<file path="src/rtl/display_pkg.sv">
// display_pkg: shared types and helpers for the multi-source display front end.
//   mode_e       : what the display shows (live value, snapshot, running min or max)
//   conv_state_e : conversion FSM state, also exported for debug
//   BCD_DIGITS   : number of BCD digits needed for an unsigned w-bit value
package display_pkg;

  typedef enum logic [1:0] {
    LIVE = 2'd0,
    HOLD = 2'd1,
    MIN  = 2'd2,
    MAX  = 2'd3
  } mode_e;

  typedef enum logic [1:0] {
    IDLE  = 2'd0,
    SHIFT = 2'd1,
    DONE  = 2'd2
  } conv_state_e;

  // ceil(w * log10(2)), with log10(2) approximated as 0.30103 in fixed point.
  function automatic int BCD_DIGITS(input int w);
    return (w * 30103 + 99999) / 100000;
  endfunction

endpackage

</file>
<file path="src/rtl/bcd_iter.sv">
// bcd_iter: iterative double-dabble binary-to-BCD converter.
//   clk, reset_n : clock, asynchronous active-low reset
//   start        : load bin and clear the BCD accumulator (one-cycle strobe)
//   bin          : W-bit unsigned input, sampled on start
//   bcd          : D BCD digits, digit 0 in bcd[3:0]
//   done         : high during the cycle whose step is the last one; bcd is
//                  final from the following cycle until the next start
// One step per cycle after start: add 3 to every nibble >= 5, then shift the
// next binary bit in from the top of the input shift register.
module bcd_iter
  import display_pkg::*;
#(
  parameter int W = 13,
  parameter int D = BCD_DIGITS(W)
) (
  input  logic           clk,
  input  logic           reset_n,
  input  logic           start,
  input  logic [W-1:0]   bin,
  output logic [4*D-1:0] bcd,
  output logic           done
);

  localparam int CW = $clog2(W + 1);

  logic [W-1:0]   sr;
  logic [CW-1:0]  step_cnt;
  logic           active;
  logic [4*D-1:0] adj;

  always_comb begin
    adj = bcd;
    for (int i = 0; i < D; i++) begin
      if (bcd[4*i +: 4] >= 4'd5) adj[4*i +: 4] = bcd[4*i +: 4] + 4'd3;
    end
  end

  assign done = active && (step_cnt == CW'(W - 1));

  always_ff @(posedge clk or negedge reset_n) begin
    if (!reset_n) begin
      sr       <= '0;
      bcd      <= '0;
      step_cnt <= '0;
      active   <= 1'b0;
    end else if (start) begin
      sr       <= bin;
      bcd      <= '0;
      step_cnt <= '0;
      active   <= 1'b1;
    end else if (active) begin
      bcd      <= {adj[4*D-2:0], sr[W-1]};
      sr       <= sr << 1;
      step_cnt <= step_cnt + 1'b1;
      if (done) active <= 1'b0;
    end
  end

endmodule

</file>
<file path="src/rtl/multi_source_display_ctrl.sv">
// multi_source_display_ctrl: selects one of NUM_SRC sources, shows its live
// value, a captured snapshot, or its running min/max, and converts it to hex
// nibbles or decimal BCD on a fixed refresh tick.
//   clk, reset_n : clock, asynchronous active-low reset
//   src_data     : packed sources, source i at [i*DATA_W +: DATA_W]
//   src_sel      : source select (out-of-range selects source 0)
//   mode         : LIVE/HOLD/MIN/MAX, sampled on tick
//   hold_pulse   : capture live value into the snapshot
//   clear_pulse  : restart min/max tracking
//   digits       : NUM_DIGITS nibbles, digit 0 least significant
//   blank        : per-digit blank, active high
//   valid        : one-cycle pulse in the cycle digits/blank/ovf take a new
//                  value; there is no back-pressure, the consumer must take it
//   busy         : conversion in progress (SHIFT or DONE)
//   ovf          : decimal value does not fit in NUM_DIGITS digits
//   dbg_state    : current conversion FSM state
module multi_source_display_ctrl
  import display_pkg::*;
#(
  parameter int                 NUM_SRC    = 4,
  parameter int                 DATA_W     = 13,
  parameter int                 NUM_DIGITS = 4,
  parameter logic [NUM_SRC-1:0] DEC_MASK   = NUM_SRC'(4'b0011),
  parameter int                 UPDATE_DIV = 32
) (
  input  logic                        clk,
  input  logic                        reset_n,
  input  logic [NUM_SRC*DATA_W-1:0]   src_data,
  input  logic [$clog2(NUM_SRC)-1:0]  src_sel,
  input  logic [1:0]                  mode,
  input  logic                        hold_pulse,
  input  logic                        clear_pulse,
  output logic [NUM_DIGITS*4-1:0]     digits,
  output logic [NUM_DIGITS-1:0]       blank,
  output logic                        valid,
  output logic                        busy,
  output logic                        ovf,
  output logic [1:0]                  dbg_state
);

  localparam int SEL_W = $clog2(NUM_SRC);
  localparam int BCD_D = BCD_DIGITS(DATA_W);
  localparam int HEX_D = (DATA_W + 3) / 4;
  localparam int MAX_A = (NUM_DIGITS > BCD_D) ? NUM_DIGITS : BCD_D;
  localparam int EXT_D = (MAX_A > HEX_D) ? MAX_A : HEX_D;
  localparam int TW    = (UPDATE_DIV > 1) ? $clog2(UPDATE_DIV) : 1;
  localparam logic [NUM_DIGITS-1:0] RST_BLANK = ~(NUM_DIGITS'(1));

  // ---------------- source selection ----------------
  logic [SEL_W-1:0]  sel_c, sel_q;
  logic [DATA_W-1:0] live_val;
  mode_e             mode_c;

  assign sel_c    = (int'(src_sel) < NUM_SRC) ? src_sel : '0;
  assign live_val = src_data[int'(sel_c)*DATA_W +: DATA_W];
  assign mode_c   = mode_e'(mode);

  // ---------------- refresh tick ----------------
  logic [TW-1:0] tick_cnt;
  logic          tick;

  assign tick = (tick_cnt == TW'(UPDATE_DIV - 1));

  always_ff @(posedge clk or negedge reset_n) begin
    if (!reset_n) tick_cnt <= '0;
    else          tick_cnt <= tick ? '0 : tick_cnt + 1'b1;
  end

  // ---------------- snapshot and min/max ----------------
  logic [DATA_W-1:0] snap_q, min_q, max_q, min_nxt, max_nxt;
  logic              first, first_eff;

  // A clear or a source change in the tick cycle itself already restarts
  // tracking for that tick.
  assign first_eff = first | clear_pulse | (sel_c != sel_q);
  assign min_nxt   = (first_eff || live_val < min_q) ? live_val : min_q;
  assign max_nxt   = (first_eff || live_val > max_q) ? live_val : max_q;

  always_ff @(posedge clk or negedge reset_n) begin
    if (!reset_n) begin
      sel_q  <= '0;
      snap_q <= '0;
      min_q  <= '0;
      max_q  <= '0;
      first  <= 1'b1;
    end else begin
      sel_q <= sel_c;
      if (hold_pulse) snap_q <= live_val;
      if (tick) begin
        min_q <= min_nxt;
        max_q <= max_nxt;
        first <= 1'b0;
      end else begin
        first <= first_eff;
      end
    end
  end

  // Displayed value includes the current tick's min/max update.
  logic [DATA_W-1:0] disp_val;

  always_comb begin
    disp_val = live_val;
    case (mode_c)
      LIVE:    disp_val = live_val;
      HOLD:    disp_val = snap_q;
      MIN:     disp_val = min_nxt;
      MAX:     disp_val = max_nxt;
      default: disp_val = live_val;
    endcase
  end

  // ---------------- conversion FSM ----------------
  conv_state_e       state;
  logic [DATA_W-1:0] val_q;
  logic              dec_q;
  logic              bcd_start, bcd_done;
  logic [4*BCD_D-1:0] bcd_val;

  assign bcd_start = (state == IDLE) && tick && DEC_MASK[sel_c];
  assign busy      = (state == SHIFT) || (state == DONE);
  assign dbg_state = state;

  bcd_iter #(.W(DATA_W), .D(BCD_D)) u_bcd (
    .clk     (clk),
    .reset_n (reset_n),
    .start   (bcd_start),
    .bin     (disp_val),
    .bcd     (bcd_val),
    .done    (bcd_done)
  );

  // ---------------- output formatting ----------------
  logic [4*EXT_D-1:0]      hex_ext, bcd_ext;
  logic [NUM_DIGITS*4-1:0] fmt_digits;
  logic [NUM_DIGITS-1:0]   fmt_blank;
  logic                    fmt_ovf;
  logic                    seen_nz;

  assign hex_ext = (4*EXT_D)'(val_q);
  assign bcd_ext = (4*EXT_D)'(bcd_val);

  always_comb begin
    fmt_digits = '0;
    fmt_blank  = '0;
    fmt_ovf    = 1'b0;
    seen_nz    = 1'b0;
    if (!dec_q) begin
      fmt_digits = hex_ext[NUM_DIGITS*4-1:0];
      for (int i = 0; i < NUM_DIGITS; i++) fmt_blank[i] = (i >= HEX_D);
    end else begin
      fmt_digits = bcd_ext[NUM_DIGITS*4-1:0];
      for (int i = NUM_DIGITS; i < EXT_D; i++) begin
        if (bcd_ext[4*i +: 4] != 4'd0) fmt_ovf = 1'b1;
      end
      // Blank zeros above the top nonzero digit; digit 0 always shown, and an
      // overflowing value is shown unblanked.
      for (int i = NUM_DIGITS - 1; i >= 1; i--) begin
        seen_nz      = seen_nz | (bcd_ext[4*i +: 4] != 4'd0);
        fmt_blank[i] = ~seen_nz & ~fmt_ovf;
      end
    end
  end

  always_ff @(posedge clk or negedge reset_n) begin
    if (!reset_n) begin
      state  <= IDLE;
      val_q  <= '0;
      dec_q  <= 1'b0;
      digits <= '0;
      blank  <= RST_BLANK;
      valid  <= 1'b0;
      ovf    <= 1'b0;
    end else begin
      valid <= 1'b0;
      case (state)
        IDLE: begin
          if (tick) begin
            val_q <= disp_val;
            dec_q <= DEC_MASK[sel_c];
            state <= DEC_MASK[sel_c] ? SHIFT : DONE;
          end
        end
        SHIFT: begin
          if (bcd_done) state <= DONE;
        end
        DONE: begin
          digits <= fmt_digits;
          blank  <= fmt_blank;
          ovf    <= fmt_ovf;
          valid  <= 1'b1;
          state  <= IDLE;
        end
        default: state <= IDLE;
      endcase
    end
  end

endmodule

</file>
<file path="config.mk">
export PLATFORM = asap7
export DESIGN_NAME = multi_source_display_ctrl
export DESIGN_NICKNAME = d
export VERILOG_FILES = /design/src/rtl/display_pkg.sv /design/src/rtl/bcd_iter.sv /design/src/rtl/multi_source_display_ctrl.sv
export SDC_FILE = /design/constraint.sdc
export NUM_CORES = 1
export LEC_CHECK = 0
export BUFFER_PORTS_ARGS = -buffer_cell BUFx3_ASAP7_75t_R
export CORE_MARGIN = 1.5
export CORE_UTILIZATION = 30
export CORNER = WC
export CTS_CLUSTER_SIZE = 10
export DETAILED_ROUTE_END_ITERATION = 10
export GPL_ROUTABILITY_DRIVEN = 0
export PLACE_DENSITY = 0.52
export SYNTH_ARGS = -nofsm -noshare
export SYNTH_HDL_FRONTEND = slang
export SYNTH_HIERARCHICAL = 1
export SYNTH_MINIMUM_KEEP_SIZE = 0
export SYNTH_SLANG_ARGS = --single-unit
</file>
<file path="constraint.sdc">
# times in ps, capacitances in fF
create_clock -name clk -period 1770 [get_ports clk]
set_input_delay 354 -clock clk [delete_from_list [all_inputs] [get_ports clk]]
set_output_delay 354 -clock clk [all_outputs]
set_load 2 [all_outputs]
</file>
==> results of run 1 <==
[cells in the final DEF, fill, tap and decap left out, types with 5 or more instances in the layout]
cell type	synthesis	routed
AND2x2	38	38
AND3x1	27	27
AND4x1	7	7
AO211x2	11	11
AO21x1	90	90
AO221x1	8	8
AO22x1	7	7
AOI211x1	11	11
AOI21x1	7	7
AOI22x1	5	5
BUFx10	0	19
BUFx2	46	7
BUFx3	8	81
DFFASRHQNx1	117	117
INVx1	86	85
NAND2x1	73	73
NOR2x1	89	89
OA211x2	50	50
OA21x2	62	62
OA31x2	6	6
OAI21x1	9	9
OR2x2	7	7
OR3x1	72	72
OR4x1	25	25
TIEHIx1	2	117
XNOR2x2	11	11
XOR2x2	9	9
[cells by family (layout without fill, tap and decap cells)]
kind of cell             after synthesis  count (layout)  synth area share, %
buffers and inverters                156             212                 8.54
other                                  3             119                0.107
AND/OR/NAND/NOR                      350             350                 26.0
flip-flops                           117             117                 36.3
adder cells (fa/ha/maj)                2               2                0.215
XOR/XNOR                              20              20                 2.63
AO/OA/AOI/OAI                        276             276                 26.2
[metal layers]
metal,global-route usage (%),vias to the layer above
M1,-,3415
M2,16.4,5193
M3,12.6,455
M4,2.06,57
M5,1.75,2
M6,0,0
M7,0,-
[worst register-to-register path: cells and delay by family, from the launching register on]
family                 cells  stage delay [ps]
DFF                        1              111
buffers and inverters      4              353
AOI/OAI and AO/OA          2              122
and+or+nand+nor            4              271
[registers in the layout, summed over array words and instances (netlist names), 3 cells and up]
| name | count |
|---|---|
| max_q | 13 |
| blank | 3 |
| tick_cnt | 5 |
| min_q | 13 |
| digits | 16 |
| u_bcd/sr | 13 |
| u_bcd/step_cnt | 4 |
| snap_q | 13 |
| val_q | 13 |
| u_bcd/bcd | 16 |
[metrics by stage]
step                setup slack, ps  area (um2)  power [W]  hold WS, ps
finish                          630         138   0.000282         82.6
global route                    609         138   0.000293         86.3
global placement                531         133   0.000211         83.2
detailed placement              525         133   0.000211         83.9
floorplan                       801         127   0.000195         79.2
CTS                             648         138   0.000284         83.8
[report_power, final]
part | total (W) | internal, W | switching, W
registers | 0.0000983 | 0.0000802 | 0.0000179
logic | 0.000111 | 0.0000590 | 0.0000512
clock network | 0.0000723 | 0.0000444 | 0.0000278
total | 0.000282 | 0.000184 | 0.0000968
[cell type report]
class	count	area (um2)	share of cell area, %
repair buffers	90	7.83	5.66
tie cells	119	5.21	3.76
well taps	148	4.32	3.12
clock buffers	24	4.68	3.38
clock inverters	8	0.729	0.527
multi-input cells	648	67.2	48.5
inverters	90	4.11	2.97
flip-flops and latches	117	44.4	32.0
[worst paths after layout]
kind	endpoint	slack (ps)	cells after the start
hold reg to reg	blank[3]$_DFFE_PN1P_	83	1
hold / removal	blank[3]$_DFFE_PN1P_	83	1
min in group asynchronous	digits[13]$_DFFE_PN0P_	250	1
setup / recovery	min_q[0]$_DFFE_PN0P_	630	12
setup reg to reg	u_bcd/bcd[4]$_DFFE_PN0P_	901	10
max in group asynchronous	first$_DFF_PN1_	1262	2
==> metrics.txt, run 1 <==
Core Util, Final between 30% and 40%; Mapped Cells 924; f_max 878 MHz; Slew Viols, Final 0; wire per inst 2.41 um; top cells by count, synth DFFASRHQNx1, AO21x1, NOR2x1; Startpoint Class input pin; TritonCTS clock tree built; largest net degree at the start of global routing 67; Hold Crit Start blank[3]$_DFFE_PN1P_; vias approximately 9,100; #FFs+latches synth roughly 120; fin crit share 64.4%; RR Startpoint tick_cnt[0]$_DFF_PN0_; CTS Buf Count 17; PwrDens roughly 2000 nW/um2; M4 routed WL between 200 and 250 um; Final Hold Vio Count 0; Synth Cell Area 122 um2; post-CTS sizing 0; Final nets 1,143; total wire length 3.00 mm; drt first pass iters 4; Synth area leader DFFASRHQNx1; Slew @ Worst Pin 240 ps; total gr overflow 0; Synth async-reset ratio 100%; number of fill cells a little under 2,000; worst hold path type reg -> reg; die area 537 um2; Initial Utilization 30.3%; WL M2 1.29 mm; crit path from src_sel[0]; worst slew margin relative to its limit 25.0%; Setup Buffers After CTS 0; Leak Pwr 1320 nW; Final min period 1140 ps; synth warn 33; clk buf depth 2; io pins 85; Buf/Inv on CP 3; Fin Setup TNS 0 ps; Final Non-Filler Cells 1,244; htree depth 4; critical-path cell list BUFx3 -> INVx2 -> OA211x2 -> NOR2x1 -> AOI22x1 -> OA211x2 -> AND5x1 -> OAI21x1 -> BUFx2 -> AND2x2 -> NOR2x1 -> AO21x1; Die X 23.2 um; sequential cell area fraction in the yosys report 36.3%; clock latency on the worst-skew pair ~130 ps; RSZ-0062 raised after global routing no; outcome finished clean; max-cap violation count 0; routed length on M3 about 1.4 mm; Mapped Avg Cell Area 0.132 um2; Post-DRT Antenna Nets 0; diodes inserted 0; Yosys top cell area share roughly 36%; CP top delay family compound AO/OA/AOI/OAI gates; first-pass GRT wire length 4.51 mm; most numerous cell in the Yosys netlist DFFASRHQNx1; Final setup viols 0; Post-CTS Hold Fix Bufs 0; Inst Count DP 1,212; VDD IR-drop max 645 uV; WS Path Type in -> reg; clock root buffer BUFx4; Area Overhead vs Synth 13.4%; Clk pin slew, worst setup/hold paths roughly 22 ps; Die Ht 23.2 um; Worst path max stage delay 123 ps; GRT Util Overall 6.69%; Post-DP HPWL 2.18 mm; Max stage delay cell, worst path AND2x2; Rows 74; crit path DAT 1246 ps; clock sink count around 120; Req. time, crit path 1876 ps; Core Box Area 402 um2; crit path capture type flop; DRT iter0 DRCs 224; via/cell ratio 7.33; layout cell share with drive strength beyond 1 30.5%; Area contributors post-synth DFFASRHQNx1, AO21x1, NOR2x1, NAND2x1, OA21x2; Synth cell types 46; vias in the first global route between 8,000 and 9,000; ys flop type DFFASRHQNx1; # port buffers 82; Crit Path Max Fanout 29; drt drc 0; Final Skew 8.53 ps
No activity file was read; power rests on OpenSTA's default activity.
==> run 2: changes to the inputs <==
ABC_AREA = 1   (was unset)
PLACE_DENSITY = 0.53   (was 0.52)
clock period = 940 ps   (was 1770 ps; I/O delays follow)
==> metrics.txt, run 2 <==
Area contributors post-synth DFFASRHQNx1, AOI21x1, NAND2x1, OAI21x1, NOR2x1; M3 Use GR 11.3% (-1.2 points); TritonCTS clock tree built; CTS Buf Count 17 (unchanged); gr busiest metal M2; sequential share of power 27.6% (-7.3 points); number of fill cells 2,291 (+16%); Final Skew 10.4 ps (+1.88 ps); layout cell share with drive strength beyond 1 17.8% (-13 points); commonest non-fill, non-tap cell in the layout NAND2x1; PwrDens 2140 nW/um2 (+5.2%); Final Hold Vio Count 0 (unchanged); f_max between 1000 and 1500 MHz; grt M4 use 1.64% (-0.42 points); Clk pin slew, worst setup/hold paths 17 ps (-5 ps); Crit Path Max Fanout 34 (+17%); top cells by count, synth NAND2x1, INVx1, AOI21x1; Mapped Avg Cell Area 0.123 um2 (-7.0%); total wire length 3.05 mm (+1.7%); Synth area leader DFFASRHQNx1; biggest regs digits x16, u_bcd/bcd x16; Synth async-reset ratio 100% (unchanged); worst hold path type reg -> reg; Final setup viols 0 (unchanged); wire per inst 2.02 um (-16%); Initial Utilization 30.4% (+0.053 points); DRT iter0 DRCs 131 (-42%); WS Path Type in -> reg; Startpoint Class input pin; via/cell ratio 6.56 (-11%); diodes inserted 0 (unchanged); max-cap violation count 0 (unchanged); Core Util, Final 34.5% (+0.087 points); first-pass GRT wire length 4.89 mm (+8.5%); synth warn 33 (unchanged); die area 616 um2 (+15%); vias in the first global route 9,008 (+11%); Int Power 0.000229 W (+25%); GRT Util Overall 6.09% (-0.59 points); most frequent cells in the layout NAND2x1, INVx1, AOI21x1, NOR2x1; drt first pass iters 4 (unchanged); Post-CTS Hold Fix Bufs 0 (unchanged); Clk pwr share 49.0% (+23 points); post-CTS sizing 0 (unchanged); Post-DRT Antenna Nets 0 (unchanged); vias 9,932 (+8.9%); Mapped Cells 1,162 (+26%); fin crit share 83.9%; M2 usage 15.8% (-0.61 points); Synth Cell Area 143 um2 (+17%); switching share of power 33.5% (-0.82 points); Final min period 788 ps; io pins 85 (unchanged); crit path capture type flop; Slew Viols, Final 0 (unchanged); Comb power frac 23.4% (-16 points); Final nets 1,403 (+23%); VDD IR-drop max 1330 uV (+110%); Yosys top cell area share 31.1% (-5.3 points); drt drc 0 (unchanged); clock sink count 117 (unchanged); worst slew margin relative to its limit 24.1% (-0.87 points); Area Overhead vs Synth 13.5% (about the same); sequential cell area fraction in the yosys report 31.1% (-5.3 points); Switch Pwr 0.000116 W (+20%); htree depth 4 (unchanged); Req. time, crit path 1009 ps (-867 ps); crit path DAT 857 ps (-389 ps); # port buffers 82 (unchanged); Leak Pwr 1680 nW (+28%); clk buf depth 2 (unchanged); Fin Setup TNS 0 ps (unchanged); Slew @ Worst Pin 243 ps (+2.79 ps); clock latency on the worst-skew pair 114 ps (-11 ps); clock root buffer BUFx8; Die Ht 24.8 um (+7.1%); Post-DP HPWL 2.45 mm (+12%); total gr overflow 0 (unchanged); Core Box Area 470 um2 (+17%); outcome finished clean; ys flop type DFFASRHQNx1; Rows 80 (+8.1%); Setup Buffers After CTS 0 (unchanged); most numerous cell in the Yosys netlist NAND2x1; largest net degree at the start of global routing 77 (+15%); #FFs+latches synth 117 (unchanged); Synth cell types 41 (-11%); Die X 24.8 um (+7.1%); RSZ-0062 raised after global routing no
[run 2: cell types whose count changed after synthesis, moves of 49 or more]
cell,change
AOI21x1,+130
OR3x1,-67
OA21x2,-49
NAND2x1,+101
OAI21x1,+99
INVx1,+82
[run 2: area by class of cell]
type | instances | area [um2] | share of cell area (%)
well taps | 160 | 4.67 | 2.88
flip-flops and latches | 117 | 44.4 | 27.4
inverters | 176 | 7.90 | 4.88
repair buffers | 103 | 8.98 | 5.54
clock buffers | 21 | 6.07 | 3.74
tie cells | 119 | 5.21 | 3.21
multi-input cells | 809 | 83.8 | 51.7
clock inverters | 10 | 1.05 | 0.648
[run 2: routing by layer]
layer  wire (um)  vias to the layer above  part of all wire [%]
M1             -                     3956                     -
M2          1410                     5564                    46
M3          1420                      373                    46
M4           187                       39                   6.1
M5            38                        0                   1.2
M6             0                        0                     0
M7             0                        -                     0
[run 2: path summary, 6_finish.rpt]
check	start	depth (start not counted)	slack, ps	end
min reg2reg	tick_cnt[0]$_DFF_PN0_	0	83	tick_cnt[0]$_DFF_PN0_
min in group asynchronous	reset_n	1	122	u_bcd/bcd[10]$_DFFE_PN0P_
max	src_sel[1]	18	152	u_bcd/sr[8]$_DFFE_PN0P_
min	tick_cnt[0]$_DFF_PN0_	0	83	tick_cnt[0]$_DFF_PN0_
max reg2reg	tick_cnt[0]$_DFF_PN0_	11	190	u_bcd/step_cnt[2]$_DFFE_PN0P_
max in group asynchronous	reset_n	2	602	max_q[9]$_DFFE_PN0P_
[run 2: stage by stage]
stage          power [W]  setup slack, ps  hold WS (ps)  area (um2)  instances
3_5_place_dp    0.000179             42.7          83.7         155       1484
6_report        0.000347              152          83.0         162       1515
3_3_place_gp    0.000178             50.9          81.9         155       1484
2_1_floorplan   0.000165              182          79.1         148       1278
4_1_cts         0.000349              151          83.8         162       1515
5_1_grt         0.000359              120          85.4         162       1515
[run 2: kinds of logic (layout without fill, tap and decap cells)]
logic type               count (synthesis)  count (layout)  share of synthesized area (%)
AO/OA/AOI/OAI                          384             384                           29.6
XOR/XNOR                                13              13                           1.46
adder cells (fa/ha/maj)                  1               1                         0.0919
buffers and inverters                  233             310                           10.2
flip-flops                             117             117                           31.1
other                                    3             119                         0.0919
AND/OR/NAND/NOR                        411             411                           27.5
[run 2: power groups by stage]
| stage | Sequential (W) | Combinational (W) | Clock [W] |
|---|---|---|---|
| 2_1_floorplan | 0.0000958 | 0.0000693 | 0 |
| 3_3_place_gp | 0.0000971 | 0.0000811 | 0 |
| 3_5_place_dp | 0.0000971 | 0.0000816 | 0 |
| 4_1_cts | 0.0000956 | 0.0000817 | 0.000172 |
| 5_1_grt | 0.0000959 | 0.0000865 | 0.000177 |
| 6_report | 0.0000957 | 0.0000811 | 0.000170 |
[run 2: worst max-delay path, stage by stage]
cell     delay [ps]
BUFx3            40
BUFx6f           72
AOI21x1          36
NAND2x1          51
AOI21x1          31
NOR2x1           24
NOR2x1           25
NAND2x1          33
NOR2x1           25
NAND2x1          20
AOI21x1          47
BUFx3            61
NAND2x1          24
NAND2x1          29
OAI21x1          28
OR2x2            41
AO21x1           26
AO21x1           26
